File: src/rtl/truth_table_sweeper.sv
// Walks stim through every N_IN-bit vector, holding each for DWELL cycles, and samples dut_out on the last cycle.
// Sweep completes (2**N_IN)*DWELL edges after start is accepted; there is no backpressure, and start is ignored while busy.
module truth_table_sweeper #(
  parameter int N_IN  = 4,
  parameter int DWELL = 5
) (
  input  logic                   clk,
  input  logic                   rst_n,
  input  logic                   start,
  input  logic                   abort,
  input  logic [(1<<N_IN)-1:0]   expect_tbl,
  input  logic                   dut_out,
  output logic [N_IN-1:0]        stim,
  output logic                   busy,
  output logic                   done,
  output logic [(1<<N_IN)-1:0]   captured_tbl,
  output logic [N_IN:0]          mismatch_cnt,
  output logic                   pass
);

  localparam int              NV       = 1 << N_IN;
  localparam logic [N_IN-1:0] STIM_LAST = {N_IN{1'b1}};
  localparam logic [N_IN-1:0] STIM_ONE  = 1;
  localparam logic [N_IN:0]   MC_ONE    = 1;
  localparam logic [7:0]      CNT_LAST  = 8'(DWELL - 1);
  localparam logic [7:0]      CNT_ONE   = 8'd1;

  typedef enum logic [1:0] {IDLE, DRIVE, DONE} state_t;

  state_t            state_q, state_d;
  logic [N_IN-1:0]   stim_q, stim_d;
  logic [7:0]        cnt_q, cnt_d;
  logic [NV-1:0]     cap_q, cap_d;
  logic [NV-1:0]     exp_q, exp_d;
  logic [N_IN:0]     mcnt_q, mcnt_d;

  always_ff @(posedge clk or negedge rst_n) begin
    if (!rst_n) begin
      state_q <= IDLE;
      stim_q  <= '0;
      cnt_q   <= '0;
      cap_q   <= '0;
      exp_q   <= '0;
      mcnt_q  <= '0;
    end else begin
      state_q <= state_d;
      stim_q  <= stim_d;
      cnt_q   <= cnt_d;
      cap_q   <= cap_d;
      exp_q   <= exp_d;
      mcnt_q  <= mcnt_d;
    end
  end

  always_comb begin
    state_d = state_q;
    stim_d  = stim_q;
    cnt_d   = cnt_q;
    cap_d   = cap_q;
    exp_d   = exp_q;
    mcnt_d  = mcnt_q;
    case (state_q)
      IDLE, DONE: begin
        // abort outranks start; results from the last sweep stay visible
        if (abort) begin
          state_d = IDLE;
          stim_d  = '0;
          cnt_d   = '0;
        end else if (start) begin
          state_d = DRIVE;
          stim_d  = '0;
          cnt_d   = '0;
          cap_d   = '0;
          mcnt_d  = '0;
          exp_d   = expect_tbl;
        end
      end
      DRIVE: begin
        if (abort) begin
          state_d = IDLE;
          stim_d  = '0;
          cnt_d   = '0;
        end else if (cnt_q == CNT_LAST) begin
          cap_d[stim_q] = dut_out;
          if (dut_out != exp_q[stim_q]) mcnt_d = mcnt_q + MC_ONE;
          // stim parks on the last vector rather than wrapping
          if (stim_q == STIM_LAST) begin
            state_d = DONE;
          end else begin
            stim_d = stim_q + STIM_ONE;
            cnt_d  = '0;
          end
        end else begin
          cnt_d = cnt_q + CNT_ONE;
        end
      end
      default: state_d = IDLE;
    endcase
  end

  assign stim         = stim_q;
  assign busy         = (state_q == DRIVE);
  assign done         = (state_q == DONE);
  assign captured_tbl = cap_q;
  assign mismatch_cnt = mcnt_q;
  assign pass         = done && (mcnt_q == '0);

endmodule

File: config.mk
export PLATFORM = ihp-sg13g2
export DESIGN_NAME = truth_table_sweeper
export DESIGN_NICKNAME = d
export VERILOG_FILES = /design/src/rtl/truth_table_sweeper.sv
export SDC_FILE = /design/constraint.sdc
export NUM_CORES = 1
export LEC_CHECK = 0
export BUFFER_PORTS_ARGS = -buffer_cell sg13g2_buf_2
export CAP_MARGIN = 20
export CORE_UTILIZATION = 56
export DETAILED_ROUTE_END_ITERATION = 10
export GPL_TIMING_DRIVEN = 1
export PLACE_DENSITY = 0.81
export SLEW_MARGIN = 25
export SYNTH_ARGS = -nofsm -noshare
export SYNTH_HDL_FRONTEND = slang
export SYNTH_SLANG_ARGS = --single-unit
File: constraint.sdc
create_clock -name clk -period 1.8 [get_ports clk]
set_clock_uncertainty 0.2 [all_clocks]
set_input_delay 0.18 -clock clk [delete_from_list [all_inputs] [get_ports clk]]
set_output_delay 0.18 -clock clk [all_outputs]
set_load 0.01 [all_outputs]
==> results.cfg, run 1 <==
[run_status]
run_status = completed

[routing]
wl_metal2_mm = 4.75
wl_mm = 8.96
vias_per_cell = 6.24
drc_errors = 0
wl_per_cell_um = 24.7
final_antenna_net_count = 0
drtIter0Drc = 119
metal4_length_um = 241
vias = 2266
wl_metal3_mm = 3.94
drtPass1Iterations = 4

[global_routing]
grt_pass1_vias = 2290
grt_pass1_wl_mm = 14.2
antenna_found_initial = 0
overflow = 0
grt_max_degree = 9
grtUsageTotal_pct = 7.86

[yosys]
avgSynthCellArea_um2 = 18.1
yosys-top-cells-count = dfrbpq_1 (51), o21ai_1 (43), a21oi_1 (26)
synthSimpleGateAreaFrac_pct = 16.6
synth_comb_area_leader = simple AND/OR/NAND/NOR gates
syn_inst = 268
synth_top_area_share_pct = 51.6
synth_xor_area_share_pct = 1.80
synth_area_leaders = dfrbpq_1 (52%), o21ai_1 (8.1%), mux2_1 (7.5%)
synth_nets = 289
ys_warn_count = 1
syn_area_um2 = 4840
ys_types = 31
synth_top_cell_by_area = dfrbpq_1
synth-seq-area-share_pct = 51.6
synthMostInstantiatedCell = dfrbpq_1
muxShareOfSynthArea_pct = 11.9
synth_flop_cell = dfrbpq_1
ys_ff_latch = 51
synth_compound_area_share_pct = 13.6

[clock_network]
cts_tree = built
cts_sinks = 51
numCtsBuffers = 9
cts-resized-gates = 0
clk_pin_slew_ns = 0.05
clkLatencyLatePin_ns = 0.24
htreeDepth = 3
cts_buffer_depth = 2
cts_root_buf = buf_4

[sta]
worst_pin_slew_ns = 0.304
period_minus_slack_ns = 1.69
timing.final.crit_share_pct = 93.8
fanout_violations = 0
relSlewSlack_pct = 87.9
rsz0062_at_grt = false
slew_viol_final = 0
fmax_mhz = 592
final.setup.tns_ns = 0
setup_violations = 0
finalHoldViolCount = 0

[floorplanning]
start_util_pct = 57.6
ios = 49
dieArea_um2 = 16400
chipHeight_um = 128
die_x_um = 128
taps = 0
rows = 24
core_um2 = 8400

[finish]
drive_gt1_share_pct = 19.3
multi_input_area_um2 = 2130
seqCellArea_um2 = 2500
nets = 381
num_antenna_cells = 0
syn_to_final_growth_pct = 18.9
fillCellCount = 386

[hold_path]
min_path_cells = 4
hold_end = mismatch_cnt[0]
min_path_type = in2reg
worstHoldStart = dut_out

[worst_setup_path]
r2r_slack_ns = 0.11
worst-endpoint-arrival_ns = 1.61
r2r_cells = 8
cp-start-kind = register
reg2reg_from = stim[0]
critPathMaxFanout = 8
required_ns = 1.72
r2r_end = mismatch_cnt[4]
cp-end-kind = register
critical_path_class = reg2reg

[placed_design]
gp_congestion = 0.471
io_buffers = 48
dp_hpwl_mm = 6.78

[power_and_ir_drop]
peakVddDrop_uv = 2940
p_per_area_nw_per_um2 = 408
finalPower_uw = 2350
power.leakage_uw = 0.203

[run]
maxCapViolCount = 0
-- flip-flops by register name, indices dropped and copies added, names as in the netlist --
name / flops
mismatch_cnt: 5
captured_tbl: 16
stim: 4
state_q: 2
exp_q: 16
cnt_q: 8
-- where the power goes --
| group | total [µW] | internal (µW) | switching (µW) |
|---|---|---|---|
| logic | 249 | 139 | 110 |
| registers | 1670 | 1630 | 37.2 |
| clock network | 434 | 193 | 242 |
| total | 2350 | 1960 | 389 |
-- cells by family after synthesis --
family / count (synthesis)
compound gates: 72
xor+xnor: 6
buf+inv: 18
flops: 51
mux: 29
simple gates: 92
-- worst max path at each step --
stage / endpoint / slack, ns / cells after the start / from
after floorplan: mismatch_cnt[4] / 0.15 / 8 / stim[0]
after CTS: mismatch_cnt[3] / 0.08 / 8 / stim[0]
after global routing: mismatch_cnt[2] / 0.008 / 8 / stim[0]
final: mismatch_cnt[4] / 0.11 / 8 / stim[0]
after global placement: mismatch_cnt[2] / 0.16 / 8 / stim[0]
after detailed placement: mismatch_cnt[3] / 0.1 / 8 / stim[0]
-- stage by stage --
stage / cell area [µm²] / cells / utilization (%) / setup WS, ns / hold slack, ns
after floorplan: 4840 / 268 / - / 0.153 / 0.0327
after global placement: 5290 / 329 / 62.9 / 0.163 / 0.0810
after detailed placement: 5290 / 329 / 62.9 / 0.0966 / 0.0841
after CTS: 5750 / 362 / 68.5 / 0.0802 / 0.0561
after global routing: 5760 / 363 / 68.5 / 0.00835 / 0.0708
final: 5760 / 363 / 68.5 / 0.111 / 0.0728
-- layout make-up --
cell class              instances  share of cell area (%)
flip-flops and latches         51                    43.4
multi-input cells             199                    36.9
repair buffers                 94                    16.4
clock buffers                   9                    2.27
inverters                       5                   0.504
clock inverters                 5                   0.472
-- per-layer routing --
layer	track usage, %	part of all wire [%]	up-vias
Metal1	-	-	1173
Metal2	20.4	53	1041
Metal3	12.0	44	48
Metal4	0	2.7	4
Metal5	0	0.28	-
-- repair_timing --
action / in CTS / in global routing
endpoints found under the hold margin: 23 / 0
setup buffers: 0 / 1
hold buffers: 19 / 0
endpoints found under the setup margin: 0 / 2
-- layout by cell type (no fill, tap or decap), drive strengths merged, types with 4 or more instances in the layout --
cell type	Yosys	routed
dfrbpq	51	51
nor2b	8	8
inv	5	10
mux2	27	27
nor2	22	22
nand3	10	10
xnor2	5	5
nand2b	6	6
a21oi	26	26
o21ai	43	43
dlygate4sd3	0	19
nand2	24	24
buf	13	84
and2	4	4
nor4	6	6
-- worst max-delay path, stage by stage, from the launching register on --
cell and delay, ns:
dfrbpq_1 0.21, buf_2 0.15, mux2_2 0.21, mux4_1 0.21, xnor2_1 0.10, o21ai_1 0.15
buf_1 0.12, and4_1 0.16, o21ai_1 0.06
No activity file was read; power rests on OpenSTA's default activity.
==> run 2, diff against run 1 <==
- ABC_AREA: not set -> 1
==> results.cfg, run 2 <==
[power_and_ir_drop]
peakVddDrop_uv = 6170
p_per_area_nw_per_um2 = 459
finalPower_uw = 2660
power.leakage_uw = 0.199

[yosys]
synth_top_area_share_pct = 51.6
ys_warn_count = 1
ys_ff_latch = 51
synth_compound_area_share_pct = 10.4
avgSynthCellArea_um2 = 14.9
synth_nets = 345
ys_types = 22
synth_comb_area_leader = simple AND/OR/NAND/NOR gates
synth_area_leaders = dfrbpq_1 (52%), nor2_1 (8.5%), o21ai_1 (7.9%)
muxShareOfSynthArea_pct = 6.00
yosys-top-cells-count = nor2_1 (57), nand2_1 (52), dfrbpq_1 (51)
synth-seq-area-share_pct = 51.6
synth_xor_area_share_pct = 0.300
synth_flop_cell = dfrbpq_1
synthMostInstantiatedCell = nor2_1
syn_area_um2 = 4840
syn_inst = 324
synth_top_cell_by_area = dfrbpq_1
synthSimpleGateAreaFrac_pct = 24.4

[clock_network]
clk_pin_slew_ns = 0.05
cts_tree = built
numCtsBuffers = 9
htreeDepth = 3
cts_buffer_depth = 2
clkLatencyLatePin_ns = 0.24
cts_sinks = 51
cts_root_buf = buf_4

[finish]
drive_gt1_share_pct = 16.9
seqCellArea_um2 = 2500
layout_commonest_cell = nor2_1
final_area_um2 = 5800
multi_input_area_um2 = 1990
final_cell_mix = nor2_1 (57), nand2_1 (52), dfrbpq_1 (51), buf_2 (48), inv_1 (43)
num_antenna_cells = 0
fillCellCount = 403
nets = 438
syn_to_final_growth_pct = 19.8
final_cells = 420

[hold_path]
min_path_cells = 4
min_path_type = in2reg

[sta]
slew_viol_final = 0
period_minus_slack_ns = 1.70
worst_pin_slew_ns = 0.231
timing.final.crit_share_pct = 94.3
relSlewSlack_pct = 90.8
finalHoldViolCount = 0
rsz0062_at_grt = false
fmax_mhz = 589
final.setup.tns_ns = 0
setup_violations = 0
setup_ws_ns = 0.103
fanout_violations = 0

[worst_setup_path]
r2r_cells = 9
worst-endpoint-arrival_ns = 1.59
cp-startpoint = abort
critical_path_class = in2reg
r2r_slack_ns = 0.20
required_ns = 1.70
cp_cell_sequence = dlygate4sd3_1 > buf_2 > nor2_1 > nand2_1 > nand2_2 > nand2_2 > inv_2 > nand2_2 > buf_1 > o21ai_1
reg2reg_from = stim[2]
max_stage_delay_ns = 0.36
critPathMaxFanout = 7
critPathSlowestCell = dlygate4sd3_1
r2r_end = cnt_q[2]
cp-start-kind = input pin
cp-end-kind = register
critPathCapture = captured_tbl[13]
crit_top_cell = nand2_2

[floorplanning]
ios = 49
chipHeight_um = 128
rows = 24
core_um2 = 8400
die_x_um = 128
dieArea_um2 = 16400
start_util_pct = 57.6
taps = 0

[global_routing]
grt_pass1_vias = 2344
grt_pass1_wl_mm = 14.2
antenna_found_initial = 0
overflow = 0
grt_max_degree = 9
grtUsageTotal_pct = 7.75

[routing]
drtIter0Drc = 173
drtPass1Iterations = 4
vias = 2328
final_antenna_net_count = 0
vias_per_cell = 5.54
wl_per_cell_um = 20.8
drc_errors = 0
wl_mm = 8.74

[placed_design]
dp.cells = 388
gp_congestion = 0.488
dp_slack_ns = 0.232
placed_cell_area_um2 = 5350
io_buffers = 48
dp_hpwl_mm = 6.84

[run_status]
run_status = completed

[run]
maxCapViolCount = 0
## run 2: logic make-up (layout without fill, tap and decap cells)
logic type,after synthesis,count (layout)
xor+xnor,1,1
mux,16,16
flops,51,51
buf+inv,51,147
compound gates,55,55
simple gates,150,150
## run 2: cell type report
class,count,share of cell area [%]
Inverter,43,4.32
Clock inverter,5,0.469
Multi-Input combinational cell,222,34.3
Sequential cell,51,43.1
Timing Repair Buffer,90,15.6
Clock buffer,9,2.25
## run 2: power breakdown
part	total, µW	internal [µW]	switching, µW
Sequential	1780	1710	70.8
Clock	432	193	239
Combinational	451	194	257
Total	2660	2090	567
## run 2: worst min-delay path by stage
stage,endpoint,startpoint,slack (ns)
finish,captured_tbl[14],dut_out,0.07
global route,captured_tbl[14],dut_out,0.07
CTS,captured_tbl[14],dut_out,0.07
detailed placement,captured_tbl[1],captured_tbl[1],0.08
global placement,captured_tbl[13],captured_tbl[13],0.08
floorplan,captured_tbl[0],rst_n,0.08
## run 2: timing repair
action | 4_1_cts | 5_1_grt
gates resized for setup | 0 | 0
hold endpoints to repair | 20 | 0
setup buffers | 0 | 0
hold buffers | 18 | 0
## run 2: critical path, delay by kind of cell
kind / cells / cell delay [ns]
compound gates: 1 / 0.12
buf+inv: 4 / 0.67
simple gates: 5 / 0.62
## run 2: per-stage QoR
step | utilization [%] | hold WS, ns
floorplan | - | 0.0769
CTS | 69.0 | 0.0727
global placement | 63.6 | 0.0820
global route | 69.0 | 0.0748
finish | 69.0 | 0.0739
detailed placement | 63.6 | 0.0838
## run 2: metal layers
metal	up-vias	track usage, %	routed length, µm	share of wire, %
Metal2	1016	20.4	4970	57
Metal3	37	11.6	3590	41
Metal1	1275	-	-	-
Metal5	-	0	0	0
Metal4	0	0	181	2.1
==> run 3, diff against run 2 <==
- ABC_CLOCK_PERIOD_IN_PS: not set -> 1800
- CORE_ASPECT_RATIO: not set -> 0.8
==> results.cfg, run 3 (synthesis gave the netlist of run 2 again) <==
[run_status]
run_status = completed

[power_and_ir_drop]
p_per_area_nw_per_um2 = 460
power.leakage_uw = 0.187
finalPower_uw = 2650
peakVddDrop_uv = 5650

[sta]
setup_violations = 0
timing.final.crit_share_pct = 88.7
rsz0062_at_grt = false
relSlewSlack_pct = 91.3
slew_viol_final = 0
finalHoldViolCount = 0
fanout_violations = 0
final.setup.tns_ns = 0
period_minus_slack_ns = 1.60
fmax_mhz = 626
worst_pin_slew_ns = 0.219

[routing]
drtPass1Iterations = 4
wl_per_cell_um = 20.3
metal4_length_um = 259
vias = 2311
wl_mm = 8.46
drtIter0Drc = 161
wl_metal2_mm = 4.42
wl_metal3_mm = 3.78
drc_errors = 0
final_antenna_net_count = 0
vias_per_cell = 5.56

[global_routing]
grt_pass1_vias = 2362
grt_max_degree = 9
overflow = 0
antenna_found_initial = 0
grtUsageTotal_pct = 7.49
grt_pass1_wl_mm = 14.2

[placed_design]
dp.cells = 385
dp_hpwl_mm = 6.60
placed_cell_area_um2 = 5330
io_buffers = 48
gp_congestion = 0.493

[clock_network]
cts_tree = built
cts_buffer_depth = 2
clk_pin_slew_ns = 0.05
htreeDepth = 3
cts_sinks = 51
clkLatencyLatePin_ns = 0.23
postCtsHoldBufs = 17
cts_setup_buffers = 0
numCtsBuffers = 9
cts-resized-gates = 0
cts_root_buf = buf_4

[worst_setup_path]
required_ns = 1.70
cp_cell_sequence = nand2_2 > nor2_2 > inv_4 > nand2_2 > nand2_2 > inv_2 > nand2_2 > buf_1 > o21ai_1
max_stage_delay_ns = 0.25
cp-start-kind = register
cpLargestDelayFamily = simple AND/OR/NAND/NOR gates
cp.buffers_inverters = 3
critPathMaxFanout = 8
crit_top_cell = nand2_2
cp-end-kind = register
critPathSlowestCell = dfrbpq_1
critical_path_class = reg2reg
worst-endpoint-arrival_ns = 1.49

[run]
maxCapViolCount = 0

[floorplanning]
rows = 21
start_util_pct = 58.8
die_x_um = 139
core_um2 = 8230
dieArea_um2 = 16400
chipHeight_um = 118
ios = 49
taps = 0

[finish]
nets = 434
final_cell_mix = nor2_1 (57), nand2_1 (52), dfrbpq_1 (51), buf_2 (51), inv_1 (43)
layout_commonest_cell = nor2_1
final_cells = 416
final_area_um2 = 5770
num_antenna_cells = 0
fin_util_pct = 70.1
syn_to_final_growth_pct = 19.2
drive_gt1_share_pct = 17.8

[hold_path]
min_path_type = in2reg
[run 3: cell count changes in the layout (fill, tap and decap cells not counted)]
cell,before,now
buf_1,24,18
buf_2,48,51
dlygate4sd3_1,18,17
[run 3: worst paths after layout]
| check | from | end | slack (ns) | cells past startpoint |
|---|---|---|---|---|
| max | state_q[0] | captured_tbl[9] | 0.20 | 9 |
| min | abort | cnt_q[1] | 0.03 | 4 |
| max reg2reg | state_q[0] | captured_tbl[9] | 0.20 | 9 |
| min reg2reg | captured_tbl[1] | captured_tbl[1] | 0.09 | 2 |
| max in group asynchronous | rst_n | captured_tbl[14] | 0.62 | 4 |
| min in group asynchronous | rst_n | cnt_q[2] | 0.34 | 2 |
[run 3: cell type report]
| cell class | instances | area [µm²] |
|---|---|---|
| Clock buffer | 9 | 131 |
| Sequential cell | 51 | 2500 |
| Multi-Input combinational cell | 222 | 1990 |
| Timing Repair Buffer | 86 | 871 |
| Clock inverter | 5 | 27.2 |
| Fill cell | 395 | 2460 |
| Inverter | 43 | 250 |
[run 3: tightest hold or removal path, cell delays in order]
cell and delay [ns]:
buf_2 0.07, nor2_2 0.08, nand3_1 0.06, nand2_1 0.05
[run 3: routing by layer]
layer   part of all wire (%)  global-route usage, %
Metal2                    52                   19.0
Metal3                    45                   11.8
Metal4                   3.1                      0
Metal5                     0                      0
[run 3: where the power goes]
| part | switching, µW | internal, µW |
|---|---|---|
| clock | 240 | 193 |
| combinational | 254 | 192 |
| sequential | 67.9 | 1710 |
| total | 562 | 2090 |
[run 3: stage by stage]
step | hold WS, ns | setup slack (ns)
2_1_floorplan | 0.0769 | 0.478
3_3_place_gp | 0.0844 | 0.273
3_5_place_dp | 0.0832 | 0.213
4_1_cts | 0.0187 | 0.197
5_1_grt | 0.0397 | 0.0256
6_report | 0.0317 | 0.204
